### src/rtl/ip_src_arb.sv
// ip_src_arb: grants the IP-to-stream datapath to one of two sources for a whole packet (header + payload).
// Optional per-source completed-packet counters are enabled by defining IP_SRC_ARB_PKT_CNT_EN.

`ifndef IP_HDR_W
`define IP_HDR_W 160
`endif
`ifndef IP_HDR_BYTES
`define IP_HDR_BYTES 20
`endif
`ifndef MAC_INTERFACE_W
`define MAC_INTERFACE_W 256
`endif
`ifndef MAC_PADBYTES_W
`define MAC_PADBYTES_W 5
`endif

module ip_src_arb (
  input  logic                         clk,
  input  logic                         rst,

  input  logic                         src0_arb_hdr_val,
  input  logic [`IP_HDR_W-1:0]         src0_arb_ip_hdr,
  output logic                         arb_src0_hdr_rdy,
  input  logic                         src0_arb_data_val,
  input  logic [`MAC_INTERFACE_W-1:0]  src0_arb_data,
  input  logic                         src0_arb_data_last,
  input  logic [`MAC_PADBYTES_W-1:0]   src0_arb_data_padbytes,
  output logic                         arb_src0_data_rdy,

  input  logic                         src1_arb_hdr_val,
  input  logic [`IP_HDR_W-1:0]         src1_arb_ip_hdr,
  output logic                         arb_src1_hdr_rdy,
  input  logic                         src1_arb_data_val,
  input  logic [`MAC_INTERFACE_W-1:0]  src1_arb_data,
  input  logic                         src1_arb_data_last,
  input  logic [`MAC_PADBYTES_W-1:0]   src1_arb_data_padbytes,
  output logic                         arb_src1_data_rdy,

  output logic                         arb_dst_hdr_val,
  output logic [`IP_HDR_W-1:0]         arb_dst_ip_hdr,
  input  logic                         dst_arb_hdr_rdy,
  output logic                         arb_dst_data_val,
  output logic [`MAC_INTERFACE_W-1:0]  arb_dst_data,
  output logic                         arb_dst_data_last,
  output logic [`MAC_PADBYTES_W-1:0]   arb_dst_data_padbytes,
`ifdef IP_SRC_ARB_PKT_CNT_EN
  output logic [31:0]                  arb_pkt_cnt_0,
  output logic [31:0]                  arb_pkt_cnt_1,
`endif
  input  logic                         dst_arb_data_rdy
);

  typedef struct packed {
    logic [3:0]               version;
    logic [3:0]               ihl;
    logic [7:0]               tos;
    logic [15:0]              tot_len;
    logic [`IP_HDR_W-33:0]    rest;
  } ip_pkt_hdr;

  localparam logic [1:0]  ST_IDLE      = 2'd0;
  localparam logic [1:0]  ST_HDR       = 2'd1;
  localparam logic [1:0]  ST_DATA      = 2'd2;
  localparam logic [15:0] HDR_ONLY_LEN = 16'(`IP_HDR_BYTES);

  // Per-source views of the two input bundles so the rest of the block is indexed by grant.
  logic [1:0]                   hdr_val_vec;
  logic [1:0]                   data_val_vec;
  logic [1:0]                   data_last_vec;
  logic [`IP_HDR_W-1:0]         ip_hdr_arr  [2];
  logic [`MAC_INTERFACE_W-1:0]  data_arr    [2];
  logic [`MAC_PADBYTES_W-1:0]   pad_arr     [2];

  assign hdr_val_vec   = {src1_arb_hdr_val, src0_arb_hdr_val};
  assign data_val_vec  = {src1_arb_data_val, src0_arb_data_val};
  assign data_last_vec = {src1_arb_data_last, src0_arb_data_last};
  assign ip_hdr_arr[0] = src0_arb_ip_hdr;
  assign ip_hdr_arr[1] = src1_arb_ip_hdr;
  assign data_arr[0]   = src0_arb_data;
  assign data_arr[1]   = src1_arb_data;
  assign pad_arr[0]    = src0_arb_data_padbytes;
  assign pad_arr[1]    = src1_arb_data_padbytes;

  logic [1:0]                   state_reg, state_next;
  logic                         grant_reg, grant_next;
  logic                         last_grant_reg, last_grant_next;
  logic                         arb_pick;

  ip_pkt_hdr                    sel_hdr;
  logic                         sel_hdr_val;
  logic                         sel_data_val;
  logic                         sel_data_last;
  logic [`MAC_INTERFACE_W-1:0]  sel_data;
  logic [`MAC_PADBYTES_W-1:0]   sel_pad;

  logic                         hdr_hs;
  logic                         data_hs;
  logic                         hdr_only;
  logic                         pkt_done;
  logic [1:0]                   grant_onehot;
  logic [1:0]                   hdr_rdy_vec;
  logic [1:0]                   data_rdy_vec;

  assign sel_hdr       = ip_pkt_hdr'(ip_hdr_arr[grant_reg]);
  assign sel_hdr_val   = hdr_val_vec[grant_reg];
  assign sel_data_val  = data_val_vec[grant_reg];
  assign sel_data_last = data_last_vec[grant_reg];
  assign sel_data      = data_arr[grant_reg];
  assign sel_pad       = pad_arr[grant_reg];

  assign hdr_hs   = (state_reg == ST_HDR)  && sel_hdr_val  && dst_arb_hdr_rdy;
  assign data_hs  = (state_reg == ST_DATA) && sel_data_val && dst_arb_data_rdy;
  assign hdr_only = (sel_hdr.tot_len == HDR_ONLY_LEN);
  assign pkt_done = (hdr_hs && hdr_only) || (data_hs && sel_data_last);

  // Round-robin: on a tie the source that did not win last time gets the destination.
  always_comb begin
    arb_pick = 1'b0;
    if (hdr_val_vec[0] && hdr_val_vec[1]) begin
      arb_pick = ~last_grant_reg;
    end else begin
      arb_pick = hdr_val_vec[1];
    end
  end

  always_comb begin
    state_next      = state_reg;
    grant_next      = grant_reg;
    last_grant_next = last_grant_reg;
    case (state_reg)
      ST_IDLE: begin
        if (|hdr_val_vec) begin
          grant_next      = arb_pick;
          last_grant_next = arb_pick;
          state_next      = ST_HDR;
        end
      end
      ST_HDR: begin
        if (hdr_hs) begin
          state_next = hdr_only ? ST_IDLE : ST_DATA;
        end
      end
      ST_DATA: begin
        if (data_hs && sel_data_last) begin
          state_next = ST_IDLE;
        end
      end
      default: state_next = ST_IDLE;
    endcase
  end

  always_ff @(posedge clk) begin
    if (rst) begin
      state_reg      <= ST_IDLE;
      grant_reg      <= 1'b0;
      last_grant_reg <= 1'b1;
    end else begin
      state_reg      <= state_next;
      grant_reg      <= grant_next;
      last_grant_reg <= last_grant_next;
    end
  end

  // Only the granted source ever sees a ready; the other is held off until the next IDLE.
  for (genvar gi = 0; gi < 2; gi++) begin : g_rdy
    assign grant_onehot[gi] = (grant_reg == 1'(gi));
    assign hdr_rdy_vec[gi]  = (state_reg == ST_HDR)  && grant_onehot[gi] && dst_arb_hdr_rdy;
    assign data_rdy_vec[gi] = (state_reg == ST_DATA) && grant_onehot[gi] && dst_arb_data_rdy;
  end

  assign arb_src0_hdr_rdy  = hdr_rdy_vec[0];
  assign arb_src1_hdr_rdy  = hdr_rdy_vec[1];
  assign arb_src0_data_rdy = data_rdy_vec[0];
  assign arb_src1_data_rdy = data_rdy_vec[1];

  always_comb begin
    arb_dst_hdr_val       = 1'b0;
    arb_dst_ip_hdr        = '0;
    arb_dst_data_val      = 1'b0;
    arb_dst_data          = '0;
    arb_dst_data_last     = 1'b0;
    arb_dst_data_padbytes = '0;
    if (state_reg == ST_HDR) begin
      arb_dst_hdr_val = sel_hdr_val;
      arb_dst_ip_hdr  = sel_hdr;
    end
    if (state_reg == ST_DATA) begin
      arb_dst_data_val      = sel_data_val;
      arb_dst_data          = sel_data;
      arb_dst_data_last     = sel_data_last;
      arb_dst_data_padbytes = sel_pad;
    end
  end

`ifdef IP_SRC_ARB_PKT_CNT_EN
  // A packet counts on the handshake that returns to IDLE; plain 32-bit wrap.
  for (genvar gi = 0; gi < 2; gi++) begin : g_pkt_cnt
    logic [31:0] cnt_reg;
    always_ff @(posedge clk) begin
      if (rst) begin
        cnt_reg <= '0;
      end else if (pkt_done && grant_onehot[gi]) begin
        cnt_reg <= cnt_reg + 32'd1;
      end
    end
  end
  assign arb_pkt_cnt_0 = g_pkt_cnt[0].cnt_reg;
  assign arb_pkt_cnt_1 = g_pkt_cnt[1].cnt_reg;
`endif

endmodule
### config.mk
export PLATFORM = asap7
export DESIGN_NAME = ip_src_arb
export DESIGN_NICKNAME = d
export VERILOG_FILES = /design/src/rtl/ip_src_arb.sv
export SDC_FILE = /design/constraint.sdc
export NUM_CORES = 1
export LEC_CHECK = 0
export BUFFER_PORTS_ARGS = -buffer_cell BUFx2_ASAP7_75t_R
export CELL_PAD_IN_SITES_DETAIL_PLACEMENT = 0
export CELL_PAD_IN_SITES_GLOBAL_PLACEMENT = 1
export CORE_AREA = 1 1 42.2 42.4
export CORNER = BC
export DETAILED_ROUTE_END_ITERATION = 10
export DIE_AREA = 0 0 43.2 43.4
export HOLD_SLACK_MARGIN = 3.0
export PLACE_DENSITY_LB_ADDON = 0.1
export SLEW_MARGIN = 20
export SYNTH_ARGS = -nofsm -noshare
export SYNTH_HDL_FRONTEND = slang
export SYNTH_SLANG_ARGS = --single-unit
### constraint.sdc
# times in ps, capacitances in fF
create_clock -name clk -period 400 [get_ports clk]
set_clock_uncertainty 20 [all_clocks]
set_input_delay 80 -clock clk [delete_from_list [all_inputs] [get_ports clk]]
set_output_delay 80 -clock clk [all_outputs]
set_load 3 [all_outputs]
======== Word-level counts from Yosys, hierarchy flattened ========
Cells that the tools add are included.
word-level totals
  input bits .............................. 852
  flip-flop bits (word level) ............. 4
  word-level logic and storage cells ...... 59
  output and inout port bits .............. 428
cells by class
  eq/ne operators ......................... 6
  bitwise operators ....................... 3
  multiplexer cells ....................... 27
  $lt $le $gt $ge ......................... 2
  reductions and logical operators ........ 18
operators by type and width
  kind                                                                           number
  256-bit 2-to-1 mux                                                             4
  160-bit 2-to-1 mux                                                             4
  5-bit 2-to-1 mux                                                               4
  16-bit by 5-bit equality test with 1-bit output (second input constant)        1
  1-bit logical AND                                                              14
  1-bit 2-to-1 mux                                                               10
  2-bit 2-to-1 mux                                                               4
  2-bit != test (second input constant)                                          3
  2-bit case mux with 3 select lines                                             1
  3-bit AND reduction                                                            1
  2-bit by 1-bit equality test with 1-bit output (second input constant)         1
  2-bit equality test (second input constant)                                    1
  2-bit >= comparator (second input constant)                                    1
  2-bit logical NOT                                                              1
  1-bit by 2-bit less-than comparator with 1-bit output (second input constant)  1
  1-bit inverter                                                                 2
  1-bit inverter with 2-bit output                                               1
  2-bit AND reduction                                                            1
  2-bit OR reduction                                                             1

======== Depth between registers and ports, before layout ========
Gate-level depths: netlist of run 1.
  depth after elaboration ................. 8
  depth in mapped cells ................... 7
  gate-level depth less buffers ........... 5

======== Worst setup path after synthesis of run 1 ========
No wires, ideal clock.
  path type ............................... register -> output
  start ................................... register grant_reg
  end ..................................... output arb_dst_ip_hdr[100]
  data arrival time ....................... 168.1 ps
  required time ........................... 300.0 ps
  cell stages (with the launch flop) ...... 7
  path slack .............................. 131.9 ps
  path buffers ............................ 3
  path through ............................ DFFHQNx1 > INVx3 > BUFx2 > BUFx2 > BUFx2 > AO21x1 > AND2x2
between the ends
  cells in the longest elaborated chain, start to end .. 5
ends and longest elaborated chain
  what                                                    line  source
  from (decl)                                             85    logic grant_reg, grant_next;
  from (signal assigned)                                  159   grant_reg <= grant_next;
  1-bit inverter with 2-bit output (implied by the code)  104   assign sel_hdr = ip_pkt_hdr'(ip_hdr_arr[grant_reg]);
  160-bit 2-to-1 mux (implied by the code) (3 in series)  104
  160-bit 2-to-1 mux                                      183   if (state_reg == ST_HDR) begin
  to (decl)                                               40    output logic [`IP_HDR_W-1:0] arb_dst_ip_hdr,
No other way between the ends. The select of a mux whose other input is x is not followed.

======== Final worst setup path of run 1 ========
  start ................................... register grant_reg
  end ..................................... output arb_dst_ip_hdr[10]
The elaborated chain is that of the path after synthesis.

==> impl_metrics.ini, run 1 <==
[cells_and_area]
largest_reg_flops = 2
drive_gt1_frac = 0.828
num-nets-final = 3500
area_growth_pct = 79.8
register_area_um2 = 1.20
fillers = 7471
antenna_cells = 0
multi_input_area_um2 = 114

[timing]
fin_crit_ps = 364
slew_headroom = 0.686
rsz0062_at_grt = false
tns_ps = 0
hold_viol = 0
post-route-period-util = 0.910
finalWorstSetupSlack_ps = 36.0
worstMarginPinSlew_ps = 100
drv_slew = 0
setup_violations = 0
max_freq_mhz = 2750

[flow_run]
drv_cap = 0

[cts]
clock_sinks = 4
clkLatencyLatePin_ps = 32
clock_path_buffers = 2
path_clk_slew_ps = 7
cts_tree = built
cts_setup_buffers = 0
h-tree-depth = 1
cts_root_buf = BUFx8
numCtsBuffers = 3

[floorplanning]
rows = 153
die_width_um = 43.2
ios = 1280
die_area_um2 = 1870
start_util = 0.0741
die_y_um = 43.4
design.core.area_um2 = 1700

[logic_synthesis]
ys_types = 19
syn_nets = 2302
yosysWarnings = 1
synth_seq_area_share = 0.00926
syn_inst = 1450
ys_ff_latch = 4
syn_area_um2 = 126
syn_avg_cell_area_um2 = 0.0869

[route]
postRouteAntennaNets = 0
wl_mm = 12.6
drt-pass1-iter-count = 4
dr_wl_m3_mm = 4.50
drc_errors = 0
wl_m4_mm = 2.02
wl_m2_mm = 4.08
wl_per_cell_um = 4.17
vias = 18491
drt_iter0_markers = 189
viasPerCell = 6.10

[min_path]
holdPathStages = 2
hold_path.class = flip-flop to flip-flop
hold_end = last_grant_reg
hold_start = last_grant_reg

[setup_path]
worst-path-max-fanout = 52
end_kind = output port
reg2reg_depth = 6
reg2reg_setup_slack_ps = 119
crit_arrival_ps = 264
regToRegStartpoint = grant_reg
reg2reg_to = state_reg[1]
criticalPathCategory = flip-flop to output port
worstPathRequired_ps = 300
worstSetupStartpointType = flip-flop

[global_route]
grt_max_degree = 52
grt_pass1_wl_mm = 16.0
grt_pass1_vias = 18317
grt.total_usage = 0.0764
grt-ovfl-total = 0

[placement]
place_ws_ps = 67.3
io_buffers = 1279
gp_congestion = 0.605
hpwl_mm = 11.3

[pwr]
p_leak_nw = 169
ir_drop_mv = 0.750
powerDensity_nw_per_um2 = 4560
p_total_mw = 1.03

[status]
status = finished clean
-- placed cells by master (no fill, tap or decap), drive strengths merged --
cell type / instances
AND2: 848
AND3: 7
AND4: 1
AO21: 422
AO22: 1
AO32: 1
AOI21: 3
BUF: 1337
CKINVDC: 1
DFFHQN: 4
INV: 5
NOR2: 5
OA21: 3
OA211: 1
OR3: 2
OR4: 2
OR5: 4
-- kinds of logic after synthesis --
logic type / share of synthesized area
AND/OR/NAND/NOR: 0.605
AO/OA/AOI/OAI: 0.301
flip-flops: 0.00926
buffers and inverters: 0.0846
-- metrics by stage --
| stage | area, um^2 | utilization | hold WS [ps] | instances |
|---|---|---|---|---|
| 2_1_floorplan | 126 | - | 35.2 | 1450 |
| 3_5_place_dp | 225 | 0.133 | 37.5 | 3025 |
| 4_1_cts | 226 | 0.133 | 38.9 | 3029 |
| 6_report | 226 | 0.133 | 38.7 | 3030 |
| 3_3_place_gp | 225 | 0.133 | 36.9 | 3025 |
| 5_1_grt | 226 | 0.133 | 42.2 | 3030 |
-- worst max-delay path, cell delays in order, from the launching register on --
cell and delay [ps]:
DFFHQNx3 70, CKINVDCx10 26, BUFx3 36, AO21x1 32
AND2x2 15, BUFx2 17
-- cell type report --
type / instances / area share
Inverter: 6 / 0.00251
Timing Repair Buffer: 1333 / 0.436
Sequential cell: 4 / 0.00528
Clock buffer: 4 / 0.00264
Multi-Input combinational cell: 1300 / 0.504
Tap cell: 383 / 0.0493
-- timing repair --
| item | 4_1_cts | 5_1_grt |
|---|---|---|
| gates resized for setup | 0 | 5 |
| hold buffers | 0 | 0 |
| setup endpoints to repair | 0 | 69 |
-- worst max-delay path by stage --
stage,from,endpoint,slack (ps),cells past startpoint
2_1_floorplan,grant_reg,arb_dst_ip_hdr[100],132,6
3_3_place_gp,grant_reg,arb_dst_data[251],66,5
3_5_place_dp,grant_reg,arb_dst_data[251],67,5
4_1_cts,grant_reg,arb_dst_data[251],32,5
5_1_grt,grant_reg,arb_dst_ip_hdr[10],18,5
6_report,grant_reg,arb_dst_ip_hdr[10],36,5
-- layer usage --
metal | vias to the layer above | GRT usage | share of wire
M7 | - | 0 | 0
M6 | 0 | 0 | 0
M5 | 2 | 0.0700 | 0.16
M4 | 805 | 0.0594 | 0.16
M3 | 1690 | 0.121 | 0.36
M2 | 8935 | 0.136 | 0.32
M1 | 7059 | - | -
-- synthesized netlist by cell type (all sizes together) --
library cell	instances	area [um^2]
AO32	1	0.117
DFFHQN	4	1.17
OA211	1	0.117
AOI21	3	0.350
OR4	2	0.204
BUF	140	10.4
AND4	1	0.102
OR3	2	0.175
AO21	422	36.9
OR5	4	0.467
AO22	1	0.131
AND3	7	0.612
INV	6	0.292
AND2	848	74.2
OA21	3	0.306
NOR2	5	0.437
-- power breakdown --
part	internal, mW	switching [mW]
clock	0.0369	0.00866
combinational	0.551	0.415
sequential	0.0175	0.00390
total	0.605	0.427
(Power assumes the default switching activity.)
==> run 2: changes to the inputs <==
--- a/config.mk
+++ b/config.mk
@@ -8,10 +8,10 @@
 export BUFFER_PORTS_ARGS = -buffer_cell BUFx2_ASAP7_75t_R
 export CELL_PAD_IN_SITES_DETAIL_PLACEMENT = 0
 export CELL_PAD_IN_SITES_GLOBAL_PLACEMENT = 1
-export CORE_AREA = 1 1 42.2 42.4
+export CORE_AREA = 1 1 42.8 43
 export CORNER = BC
 export DETAILED_ROUTE_END_ITERATION = 10
-export DIE_AREA = 0 0 43.2 43.4
+export DIE_AREA = 0 0 43.8 44
 export HOLD_SLACK_MARGIN = 3.0
 export PLACE_DENSITY_LB_ADDON = 0.1
 export SLEW_MARGIN = 20
==> constraint.sdc (replaced) <==
# times in ps, capacitances in fF
create_clock -name clk -period 363 [get_ports clk]
set_clock_uncertainty 20 [all_clocks]
set_input_delay 72.6 -clock clk [delete_from_list [all_inputs] [get_ports clk]]
set_output_delay 72.6 -clock clk [all_outputs]
set_load 3 [all_outputs]
==> impl_metrics.ini, run 2 (synthesized netlist as in run 1, its figures left out) <==
[status]
status = finished clean

[floorplanning]
die_area_um2 = 1930
rows = 155
ios = 1280
die_y_um = 44
start_util = 0.0721
design.core.area_um2 = 1750
die_width_um = 43.8

[pwr]
ir_drop_mv = 2.33
p_leak_nw = 170
p_switching_mw = 0.466
pwr-share-seq = 0.019
p_total_mw = 1.14
power.internal_mw = 0.673
combPwrFrac = 0.937
powerDensity_nw_per_um2 = 5020
p_clk_frac = 0.043
p_sw_frac = 0.409

[cts]
clock_path_buffers = 2
h-tree-depth = 1
numCtsBuffers = 3
postCtsHoldBufs = 0
clkLatencyLatePin_ps = 31
path_clk_slew_ps = 7
cts_tree = built
cts_root_buf = BUFx8
clock_sinks = 4

[global_route]
grt_max_degree = 67
grt_pass1_wl_mm = 16.1
grt_pass1_vias = 18207
grt-ovfl-total = 0
grt.total_usage = 0.0745

[timing]
tns_ps = 0
worstMarginPinSlew_ps = 139
rsz0062_at_grt = false
setup_violations = 0
hold_ws_ps = 39.9
post-route-period-util = 0.956
finalWorstSetupSlack_ps = 16.1
drv_slew = 0
max_freq_mhz = 2880
hold_viol = 0
slew_headroom = 0.566
fin_crit_ps = 347

[flow_run]
drv_cap = 0

[route]
drt-pass1-iter-count = 4
vias = 18458
wl_mm = 12.7
wl_per_cell_um = 4.18
drc_errors = 0
postRouteAntennaNets = 0
drt_iter0_markers = 174
viasPerCell = 6.09

[cells_and_area]
utilization = 0.130
finalNonFillerCells = 3033
stdcell_area_um2 = 227
antenna_cells = 0
area_growth_pct = 80.2
layout_common_cells = BUFx2, AND2x2, AO21x1
largest_reg_flops = 2
num-nets-final = 3498
drive_gt1_frac = 0.828
final_common_cell = BUFx2

[setup_path]
criticalPathCategory = flip-flop to output port
worst-path-max-fanout = 66
worstSetupStartpointType = flip-flop
end_kind = output port
crit_arrival_ps = 254
worstPathRequired_ps = 270

[placement]
place_ws_ps = 41.5
io_buffers = 1279
hpwl_mm = 11.4
gp_congestion = 0.587
placed_area_um2 = 226
placed_cells = 3024

[min_path]
hold_path.class = flip-flop to flip-flop
[run 2: cell count changes in the layout (fill, tap and decap cells not counted), sizes merged]
cell	previous run	this run
BUF	1337	1335
CKINVDC	1	0
INV	5	6
[run 2: power by group through the flow]
stage | clock network, mW | logic [mW] | registers [mW]
after floorplan | 0 | 0.678 | 0.0213
after global placement | 0 | 1.08 | 0.0235
after detailed placement | 0 | 1.08 | 0.0236
after CTS | 0.0497 | 1.08 | 0.0234
after global routing | 0.0509 | 1.13 | 0.0221
final | 0.0495 | 1.07 | 0.0219
[run 2: timing repair]
action                                  CTS  global route
hold endpoints to repair                  0             0
gates resized for setup                   0             6
endpoints found under the setup margin    0            97
setup buffers                             0             4
[run 2: final cells by class]
class / count / area, um^2
Timing Repair Buffer: 1331 / 99.2
Fill cell: 7768 / 1520
Tap cell: 388 / 11.3
Inverter: 6 / 0.365
Sequential cell: 4 / 1.20
Clock buffer: 4 / 0.598
Multi-Input combinational cell: 1300 / 114
[run 2: worst paths after layout]
check,cells after the start,end,start,slack [ps]
hold / removal,2,last_grant_reg,last_grant_reg,40
setup reg to reg,7,state_reg[1],grant_reg,95
setup / recovery,5,arb_dst_data[210],state_reg[0],16
hold reg to reg,2,last_grant_reg,last_grant_reg,40
[run 2: critical path, cell delays in order (launching register included)]
cell,delay (ps)
DFFHQNx1,41
INVx1,18
NOR2x2,31
BUFx6f,30
AND2x2,37
BUFx2,18
[run 2: per-layer routing]
layer  vias up  wire length, um  track usage
M7           -                0            0
M6           0                0            0
M5           2             1780       0.0593
M4         758             2240       0.0637
M3        1697             4610        0.121
M2        8946             4040        0.132
M1        7055                -            -
